### src/rtl/mon_loop_detect.sv
// mon_loop_detect: flags a core spinning on one PC.
// Keeps the last retired PC and a count of back-to-back repeats of it; the
// hang strobe fires on the retirement that makes LOOP_LIMIT identical
// retirements in a row. Cycles without a retirement leave the state alone.
module mon_loop_detect #(
  parameter int unsigned XLEN       = 32,
  parameter int unsigned LOOP_LIMIT = 16
) (
  input  logic            clk,
  input  logic            rst,
  input  logic            clr_i,
  input  logic            en_i,
  input  logic            pc_valid_i,
  input  logic [XLEN-1:0] pc_i,
  output logic            hang_o
);

  localparam int unsigned CW = $clog2(LOOP_LIMIT);
  localparam logic [CW-1:0] CNT_MAX = CW'(LOOP_LIMIT - 1);

  logic [XLEN-1:0] prev_q, prev_d;
  logic            prev_vld_q, prev_vld_d;
  logic [CW-1:0]   cnt_q, cnt_d;
  logic [CW-1:0]   cnt_inc;
  logic            same_pc;

  assign same_pc = pc_valid_i && prev_vld_q && (pc_i == prev_q);
  assign cnt_inc = cnt_q + CW'(1);
  // The saturated term only matters if the top were to stay in RUN past a hang.
  assign hang_o  = en_i && same_pc && ((cnt_inc == CNT_MAX) || (cnt_q == CNT_MAX));

  // Track previous PC and repeat count; cleared when a new run begins.
  always_comb begin
    prev_d     = prev_q;
    prev_vld_d = prev_vld_q;
    cnt_d      = cnt_q;
    if (clr_i) begin
      prev_d     = '0;
      prev_vld_d = 1'b0;
      cnt_d      = '0;
    end else if (en_i && pc_valid_i) begin
      prev_d     = pc_i;
      prev_vld_d = 1'b1;
      if (same_pc) begin
        cnt_d = (cnt_q == CNT_MAX) ? cnt_q : cnt_inc;
      end else begin
        cnt_d = '0;
      end
    end
  end

  // Detector state registers.
  always_ff @(posedge clk or posedge rst) begin
    if (rst) begin
      prev_q     <= '0;
      prev_vld_q <= 1'b0;
      cnt_q      <= '0;
    end else begin
      prev_q     <= prev_d;
      prev_vld_q <= prev_vld_d;
      cnt_q      <= cnt_d;
    end
  end

endmodule

### config.mk
export PLATFORM = ihp-sg13g2
export DESIGN_NAME = mon_loop_detect
export DESIGN_NICKNAME = d
export VERILOG_FILES = /design/src/rtl/mon_loop_detect.sv
export SDC_FILE = /design/constraint.sdc
export NUM_CORES = 1
export LEC_CHECK = 0
export BUFFER_PORTS_ARGS = -buffer_cell sg13g2_buf_2
export CAP_MARGIN = 5
export CORE_MARGIN = 25
export CORE_UTILIZATION = 30
export CTS_CLUSTER_SIZE = 5
export DETAILED_ROUTE_END_ITERATION = 12
export SETUP_SLACK_MARGIN = 0.3
export SLEW_MARGIN = 0
export SYNTH_ARGS = -nofsm -noshare
export SYNTH_HDL_FRONTEND = slang
export SYNTH_SLANG_ARGS = --single-unit
### constraint.sdc
create_clock -name clk -period 2.9 [get_ports clk]
set_input_delay 0.145 -clock clk [delete_from_list [all_inputs] [get_ports clk]]
set_output_delay 0.145 -clock clk [all_outputs]
set_load 0.01 [all_outputs]
After elaboration in Yosys (flattened, before gate mapping)
Cells that the tools add are included.

Multiplexer cells: 8. $add $sub $neg: 1. Reduce and logical (&&, ||, !) cells: 8. Eq/ne operators: 4.

Operators with widths (count): two-way mux 32 bit (2); == test 32 bit (1); two-way mux 4 bit (4); == test 4 bit (second input constant) (2); logical AND 1 bit (5); adder 4 x 1 -> 4 bit (second input constant) (1); inequality test 3 bit (second input constant) (1); two-way mux 1 bit (2); AND reduction 2 bit (1); nonzero test 2 bit (1); logical OR 1 bit (1).

Logic and storage cells: 24. Output and inout bits: 1. Input bits: 37. Bits in registers: 37.

Longest topological paths before layout
Gate-level depths: netlist of the first run.

Word-level depth: 5. Gate-level depth with buffers: 5. Gate-level depth less buffers: 5.

Worst setup path after synthesis of the first run
Ideal clock, no wire load.

Path kind: register to output. Start point: register prev_q[27]. End point: output port hang_o. Stages on the path, launching flop included: 6. Arrival: 0.858 ns. Slack: 1.897 ns. Cell sequence: dfrbpq_1 > xnor2_1 > nand4_1 > nor4_2 > nand3_1 > nor4_1.

Longest elaborated chain between the ends: 4.

RTL lines: start, declared (line 21) `logic [XLEN-1:0] prev_q, prev_d;`; start signal, assigned (line 59) `prev_q <= prev_d;`; == test 32 bit (line 27) `assign same_pc = pc_valid_i && prev_vld_q && (pc_i == prev_q);`; logical AND 1 bit (line 27); logical AND 1 bit (2 in series) (line 30) `assign hang_o = en_i && same_pc && ((cnt_inc == CNT_MAX) || (cnt_q == CNT_MAX));`; end, declared (line 15) `output logic hang_o`.

No other way between the ends.

Worst setup path in the final report of the first run
Start point: register prev_q[6]. End point: output port hang_o.

Same word-level chain as after synthesis.

==> results of run 1 <==
## cell families (layout without fill, tap and decap cells)
logic type	Yosys count	in the layout	synth area share, %
AND/OR/NAND/NOR	42	42	12.1
buffers and inverters	42	99	7.12
AO/OA/AOI/OAI	41	41	13.0
flip-flops	37	37	53.9
XOR/XNOR	32	32	13.8
## metrics by stage
stage | hold WS [ns] | cell area, µm² | power, mW
4_1_cts | 0.0659 | 3900 | 1.05
6_report | 0.0811 | 3900 | 1.05
2_1_floorplan | 0.198 | 3360 | 0.778
3_5_place_dp | 0.288 | 3760 | 0.818
5_1_grt | 0.0824 | 3900 | 1.09
3_3_place_gp | 0.279 | 3760 | 0.816
## metal layers
metal	global-route usage (%)	wire length, µm	vias to the layer above
Metal2	10.4	3480	715
Metal4	0.0189	220	2
Metal1	-	-	808
Metal5	0	17	-
Metal3	5.81	2970	31
## path summary, 6_finish.rpt
path,start,end,cells past startpoint
max in group asynchronous,rst,prev_q[12],5
worst min register to register,prev_vld_q,prev_vld_q,2
worst max register to register,prev_q[2],cnt_q[3],5
min in group asynchronous,rst,prev_q[24],3
worst min-delay path,clr_i,prev_vld_q,2
worst max-delay path,prev_q[6],hang_o,6
## flip-flops by register name, summed over array words and instances, names as in the netlist
name / count
prev_q: 32
cnt_q: 4
prev_vld_q: 1
## power breakdown
part | total (mW) | internal (mW) | switching, mW
Combinational | 0.0867 | 0.0382 | 0.0485
Sequential | 0.723 | 0.715 | 0.00799
Clock | 0.237 | 0.117 | 0.119
Total | 1.05 | 0.869 | 0.176
## worst max-delay path: cells and delay by family, from the launching register on
family                 cells  cell delay, ns
XOR/XNOR                   1            0.14
flip-flops                 1            0.20
AND/OR/NAND/NOR            4            0.61
buffers and inverters      1            0.13
## cells in the mapped netlist
master,n,area (µm²)
nor3_1,1,9.07
nand3_1,5,45.4
nor4_2,1,21.8
dfrbpq_1,37,1810
nand4_1,14,152
nand2_1,6,43.5
o21ai_1,3,27.2
a21o_1,1,12.7
nor2b_1,1,9.07
nor3_2,1,16.3
and2_1,2,18.1
xnor2_1,32,464
a21oi_1,4,36.3
a221oi_1,1,14.5
nor4_1,2,21.8
buf_1,6,43.5
a22oi_1,32,347
inv_1,36,196
nand2b_1,3,27.2
nor2_1,6,43.5
## final cells by class
| type | instances | area, µm² |
|---|---|---|
| clock buffer | 9 | 131 |
| clock inverter | 3 | 16.3 |
| fill | 720 | 6820 |
| inverter | 36 | 196 |
| multi-input combinational | 115 | 1310 |
| sequential | 37 | 1810 |
| timing repair buffer | 51 | 437 |
==> flow_summary.ini, run 1 <==
[worst_setup_path]
crit_path_cell_trace = xnor2_1 > nand4_1 > nor4_2 > nand3_1 > nor4_1 > buf_2
endpoint_kind = primary output
reg2reg_setup_slack_ns = 1.75
path_class = register to primary output
slowest_delay_ns = 0.20
cp_slowest_cell = dfrbpq_1
startpoint_type = register
critical_path_required_ns = 2.76
worstPathArrival_ns = 1.30
worst-path-max-fanout = 2

[placement]
dp_worst_setup_slack_ns = 1.64
hpwl_mm = 5.31
dp_cells = 239
gp_congestion = 0.486
portBuffers = 37

[clocking]
cts_root_buffer = buf_4
cts_tree = built
ctsHoldBuffers = 0
clock-sinks = 37
path_clk_slew_ns = 0.04
cts_buffers = 9
cts_resized = 0
postCtsSetupRepairBufs = 0
htree_levels = 3
insertion_delay_ns = 0.22
cts_buffer_depth = 2

[floorplan]
tap_cells = 0
rows = 27
core_mm2 = 0.0107
die_x_um = 156
design.die.area_mm2 = 0.0243
io_pins = 38
initial_core_util_pct = 31.4
die-height_um = 156

[final_layout]
nets = 287
area_delta_synth_final_pct = 16.1
drive_gt1_share_pct = 19.1
final_cell_mix = inv_1 (39), dfrbpq_1 (37), buf_2 (37)
antennaDiodeCount = 0
final_util_pct = 36.4
stdcell_count = 251
final_common_cell = inv_1

[synthesis]
ys_warn_count = 1
synthesis.instances = 194
synth.avg_cell_area_um2 = 17.3
synth_area_mm2 = 0.00336
synth_cell_types = 20
synth_nets = 231
seq_area_frac_synth_pct = 53.9
ys_seq_elements = 37

[hold_path]
hold_path_class = primary input to register

[grt]
grt.total_usage_pct = 3.93
grt_pass1_wl_mm = 10.2
first_global_vias = 1609
antenna_found_initial = 0
grt_max_degree = 9
overflow = 0

[route]
drtPass1Iterations = 4
vias = 1556
wire_per_inst_um = 26.6
vias_per_cell = 6.20
drc = 0
final_antenna_net_count = 0
drt_iter0_drc = 88
wirelength_mm = 6.69

[timing]
slew_headroom_pct = 88.3
worst_pin_slew_ns = 0.294
fin_crit_sh_pct = 49.8
rsz0062_at_grt = no
drv_fanout = 0
max_clock_freq_mhz = 692
setup_viol = 0
hold_viol = 0
setup_tns_ns = 0
setup_slack_ns = 1.45
maxSlewViolCount = 0
fin_crit_ns = 1.45
skew_ns = 0.00467

[pwr]
powerDensity_mw_per_mm2 = 268
total_leakage_power_nw = 434
vdd_ir_drop_max_v = 0.00178

[flow_run]
drv_cap = 0

[outcome]
status = finished clean
Power figures use the tool's default switching activity.
==> run 2, diff against run 1 <==
Settings changed: ABC_AREA set to 1.
Clock period 2.9 ns to 1.3 ns, I/O delays scaled along.
==> flow_summary.ini, run 2 <==
[outcome]
status = finished with violations
failed_checks = setup timing

[final_layout]
area_delta_synth_final_pct = 21.3
drive_gt1_share_pct = 26.9
final_common_cell = nand2_1
final_util_pct = 37.2
nets = 485
reg.largest.list = prev_q x32, cnt_q x4, prev_vld_q x1
top_register = prev_q
antennaDiodeCount = 0
largest_reg_flops = 32
final_cell_mix = nand2_1 (76), inv_1 (44), buf_2 (44)

[worst_setup_path]
cp_slowest_cell = dfrbpq_1
slowest_delay_ns = 0.18
critical_path_required_ns = 1.24
path_class = register to primary output
worst-path-max-fanout = 2
path_common_cell = nor3_2
endpoint_kind = primary output
cp_top_family = simple AND/OR/NAND/NOR gates
startpoint_type = register
crit_path_cell_trace = inv_1 > nor2_1 > or2_1 > nor2_2 > nand4_1 > nor3_2 > nand3_1 > nor3_2 > buf_2
critPathBufInv = 2
worstPathArrival_ns = 1.29

[pwr]
vdd_ir_drop_max_v = 0.00925
power_switching_mw = 0.537
total_power_mw = 2.55
total_leakage_power_nw = 597
p_comb_share_pct = 15.0
powerDensity_mw_per_mm2 = 461
p_int_mw = 2.02
pwr-share-seq_pct = 63.6
p_sw_share_pct = 21.0
p_clk_share_pct = 21.5

[floorplan]
io_pins = 38
core_mm2 = 0.0149
rows = 32
die_x_um = 173
tap_cells = 0
design.die.area_mm2 = 0.0301
die-height_um = 173
initial_core_util_pct = 30.7

[clocking]
insertion_delay_ns = 0.24
cts_buffers = 9
path_clk_slew_ns = 0.05
clock-sinks = 37
cts_root_buffer = buf_4
htree_levels = 3
cts_tree = built
cts_buffer_depth = 2

[timing]
drv_fanout = 0
fin_crit_sh_pct = 104
maxSlewViolCount = 0
skew_ns = 0.00795
setup_tns_ns = -0.0584
setup_viol = 1
max_clock_freq_mhz = 736
setup_slack_ns = -0.0584
worst_pin_slew_ns = 0.255
fin_crit_ns = 1.36
rsz0062_at_grt = yes
hold_viol = 0
slew_headroom_pct = 89.8

[route]
vias_per_cell = 5.69
drtPass1Iterations = 5
final_antenna_net_count = 0
drt_iter0_drc = 121
vias = 2554
wirelength_mm = 11.2
drc = 0
wire_per_inst_um = 25.1

[synthesis]
synth.area.top_cells = dfrbpq_1 (40%), nand2_1 (14%), o21ai_1 (8.5%), nor2_1 (6.5%), inv_1 (5.0%)
ys_seq_elements = 37
synthesis.instances = 366
synth_cell_types = 27
synth_nets = 403
synthTopCellsByCount = nand2_1 (86), o21ai_1 (43), inv_1 (42)
ys_warn_count = 1
yosysMostFrequentCell = nand2_1
synth_area_mm2 = 0.00457
post-synth-top-area-fraction_pct = 39.7
seq_area_frac_synth_pct = 39.7
synthFlopType = dfrbpq_1
synth.avg_cell_area_um2 = 12.5
synth_top_area_cell = dfrbpq_1

[grt]
grt_pass1_wl_mm = 17.3
antenna_found_initial = 0
overflow = 0
first_global_vias = 2708
grt_max_degree = 9
grt.total_usage_pct = 5.09

[placement]
gp_congestion = 0.468
hpwl_mm = 8.98
dp_worst_setup_slack_ns = 0.121
portBuffers = 37

[hold_path]
hold_path_class = primary input to register

[flow_run]
drv_cap = 0
## run 2: routing by layer
layer	global-route usage (%)	routed length [µm]	vias up
Metal2	12.4	5980	1166
Metal1	-	-	1349
Metal4	0	257	0
Metal5	0	0	-
Metal3	8.36	5020	39
## run 2: logic make-up (layout without fill, tap and decap cells)
family	after synthesis	count (layout)	synth area share, %
flip-flops	37	37	39.7
AND/OR/NAND/NOR	201	201	36.8
AO/OA/AOI/OAI	50	50	9.98
buffers and inverters	62	145	8.43
XOR/XNOR	16	16	5.09
## run 2: worst paths after layout
kind	startpoint	endpoint	slack, ns	cells past startpoint
worst max-delay path	prev_q[19]	hang_o	-0.06	9
worst min-delay path	pc_i[4]	prev_q[4]	0.02	3
worst max register to register	prev_q[19]	cnt_q[2]	0.12	12
worst min register to register	prev_vld_q	prev_vld_q	0.31	2
max in group asynchronous	rst	prev_q[0]	0.69	4
min in group asynchronous	rst	cnt_q[0]	0.17	2
## run 2: tightest hold or removal path: stages
cell	delay, ns
buf_2	0.08
nand2_1	0.04
o21ai_1	0.04
## run 2: stage by stage
step | hold WS (ns) | instance area (µm²) | std cells
floorplan | 0.118 | 4570 | 366
global placement | 0.234 | 5020 | 418
detailed placement | 0.235 | 5020 | 418
CTS | 0.000323 | 5390 | 442
global route | 0.00225 | 5540 | 449
finish | 0.0164 | 5540 | 449
## run 2: power by group through the flow
stage | clock [mW] | sequential [mW] | combinational [mW]
after floorplan | 0 | 1.64 | 0.201
after global placement | 0 | 1.64 | 0.328
after CTS | 0.562 | 1.62 | 0.359
after global routing | 0.610 | 1.63 | 0.422
final | 0.549 | 1.62 | 0.382
after detailed placement | 0 | 1.64 | 0.332
## run 2: timing repair
item                                   CTS  global route
pin swaps                               11            12
endpoints found under the hold margin    8             4
gates resized for setup                 17            13
setup buffers                            4             3
setup endpoints to repair                5             5
hold buffers                             8             4
## run 2: area by class of cell
cell class | count | area [µm²]
Sequential cell | 37 | 1820
Inverter | 57 | 343
Timing Repair Buffer | 76 | 748
Multi-Input combinational cell | 267 | 2480
Clock inverter | 3 | 16.3
Fill cell | 1019 | 9330
Clock buffer | 9 | 131
==> run 3, diff against run 2 <==
Settings changed: CORE_UTILIZATION 30 to 53, PLACE_DENSITY set to 0.78.
==> flow_summary.ini, run 3 (synthesized netlist as in run 2, its figures left out) <==
[outcome]
status = finished with violations
failed_checks = setup timing

[pwr]
p_clk_share_pct = 20.8
powerDensity_mw_per_mm2 = 459
vdd_ir_drop_max_v = 0.00381
power_switching_mw = 0.498
p_comb_share_pct = 14.4
total_leakage_power_nw = 202
p_sw_share_pct = 19.8
p_int_mw = 2.01
pwr-share-seq_pct = 64.8
total_power_mw = 2.51

[final_layout]
stdcell_count = 443
antennaDiodeCount = 0
nets = 479
reg.largest.list = prev_q x32, cnt_q x4, prev_vld_q x1
largest_reg_flops = 32
area_delta_synth_final_pct = 20.0
drive_gt1_share_pct = 26.0
top_register = prev_q
final_cell_mix = nand2_1 (78), inv_1 (44), o21ai_1 (43)
final_common_cell = nand2_1
final_cell_area_mm2 = 0.00548

[floorplan]
die-height_um = 143
io_pins = 38
die_x_um = 143
design.die.area_mm2 = 0.0204
tap_cells = 0
initial_core_util_pct = 54.6
core_mm2 = 0.00836
rows = 24

[timing]
max_clock_freq_mhz = 762
skew_ns = 0.00285
fin_crit_ns = 1.31
hold_viol = 0
slew_headroom_pct = 91.4
whs_ns = 0.0214
fin_crit_sh_pct = 101
setup_slack_ns = -0.0130
setup_viol = 1
maxSlewViolCount = 0
worst_pin_slew_ns = 0.215
rsz0062_at_grt = yes
drv_fanout = 0

[route]
vias = 2569
metal4_length_um = 460
drtPass1Iterations = 4
wirelength_mm = 9.92
wire_per_inst_um = 22.4
drc = 0
wl_metal2_mm = 5.15
drt_iter0_drc = 163
vias_per_cell = 5.80
final_antenna_net_count = 0
wl_metal3_mm = 4.30

[clocking]
clock-sinks = 37
insertion_delay_ns = 0.23
path_clk_slew_ns = 0.04
htree_levels = 3
cts_buffers = 9
cts_buffer_depth = 2
cts_tree = built
cts_root_buffer = buf_4

[placement]
dp_cells = 414
portBuffers = 37
gp_congestion = 0.509
hpwl_mm = 7.98
placed_area_mm2 = 0.00498

[hold_path]
hold_depth = 3
hold_path_class = primary input to register

[grt]
grt.total_usage_pct = 6.99
antenna_found_initial = 0
first_global_vias = 2539
overflow = 0
grt_pass1_wl_mm = 15.5
grt_max_degree = 9

[worst_setup_path]
rr_worst_depth = 12
critical_path_required_ns = 1.24
startpoint_type = register
endpoint_kind = primary output
path_class = register to primary output
worst-path-max-fanout = 3
worstPathArrival_ns = 1.25

[flow_run]
drv_cap = 0
[run 3: critical path: stages (launching register included)]
cell      delay [ns]
dfrbpq_1        0.18
inv_2           0.05
nor2_2          0.04
or2_1           0.15
nor2_2          0.06
nand4_1         0.14
nor3_2          0.10
nand3_1         0.13
nor3_2          0.09
buf_2           0.11
[run 3: per-layer routing]
| layer | track usage [%] | share of wire [%] | vias up |
|---|---|---|---|
| Metal1 | - | - | 1334 |
| Metal2 | 17.9 | 52 | 1163 |
| Metal3 | 10.8 | 43 | 72 |
| Metal4 | 0.0929 | 4.6 | 0 |
| Metal5 | 0 | 0 | - |
[run 3: worst paths after layout]
path	startpoint	end	slack, ns
setup / recovery	prev_q[16]	hang_o	-0.01
hold / removal	pc_i[24]	prev_q[24]	0.02
setup reg to reg	prev_q[16]	cnt_q[1]	0.11
hold reg to reg	prev_q[26]	prev_q[26]	0.30
max in group asynchronous	rst	prev_q[10]	0.77
min in group asynchronous	rst	cnt_q[1]	0.15
[run 3: cell type report]
type | count | area, µm²
Fill cell | 474 | 2880
Multi-Input combinational cell | 267 | 2460
Sequential cell | 37 | 1820
Timing Repair Buffer | 70 | 706
Inverter | 57 | 343
Clock buffer | 9 | 131
Clock inverter | 3 | 16.3
[run 3: what timing repair did]
action | in CTS | in global routing
setup endpoints to repair | 5 | 5
hold buffers | 7 | 6
pin swaps | 7 | 14
resized for setup | 6 | 20
setup buffers | 3 | 1
gates cloned | 0 | 0
hold endpoints to repair | 7 | 6
[run 3: stage by stage]
stage | setup TNS [ns] | util (%) | setup slack, ns
global route | -0.174 | 65.5 | -0.174
finish | -0.0130 | 65.5 | -0.0130
CTS | -0.0966 | 63.3 | -0.0966
global placement | 0 | 59.5 | 0.174
floorplan | 0 | - | 0.332
detailed placement | 0 | 59.5 | 0.135
[run 3: power groups by stage]
stage / sequential (mW) / clock, mW / combinational (mW)
after floorplan: 1.64 / 0 / 0.201
after global placement: 1.64 / 0 / 0.313
after detailed placement: 1.64 / 0 / 0.317
after CTS: 1.62 / 0.543 / 0.335
after global routing: 1.63 / 0.592 / 0.401
final: 1.63 / 0.523 / 0.362
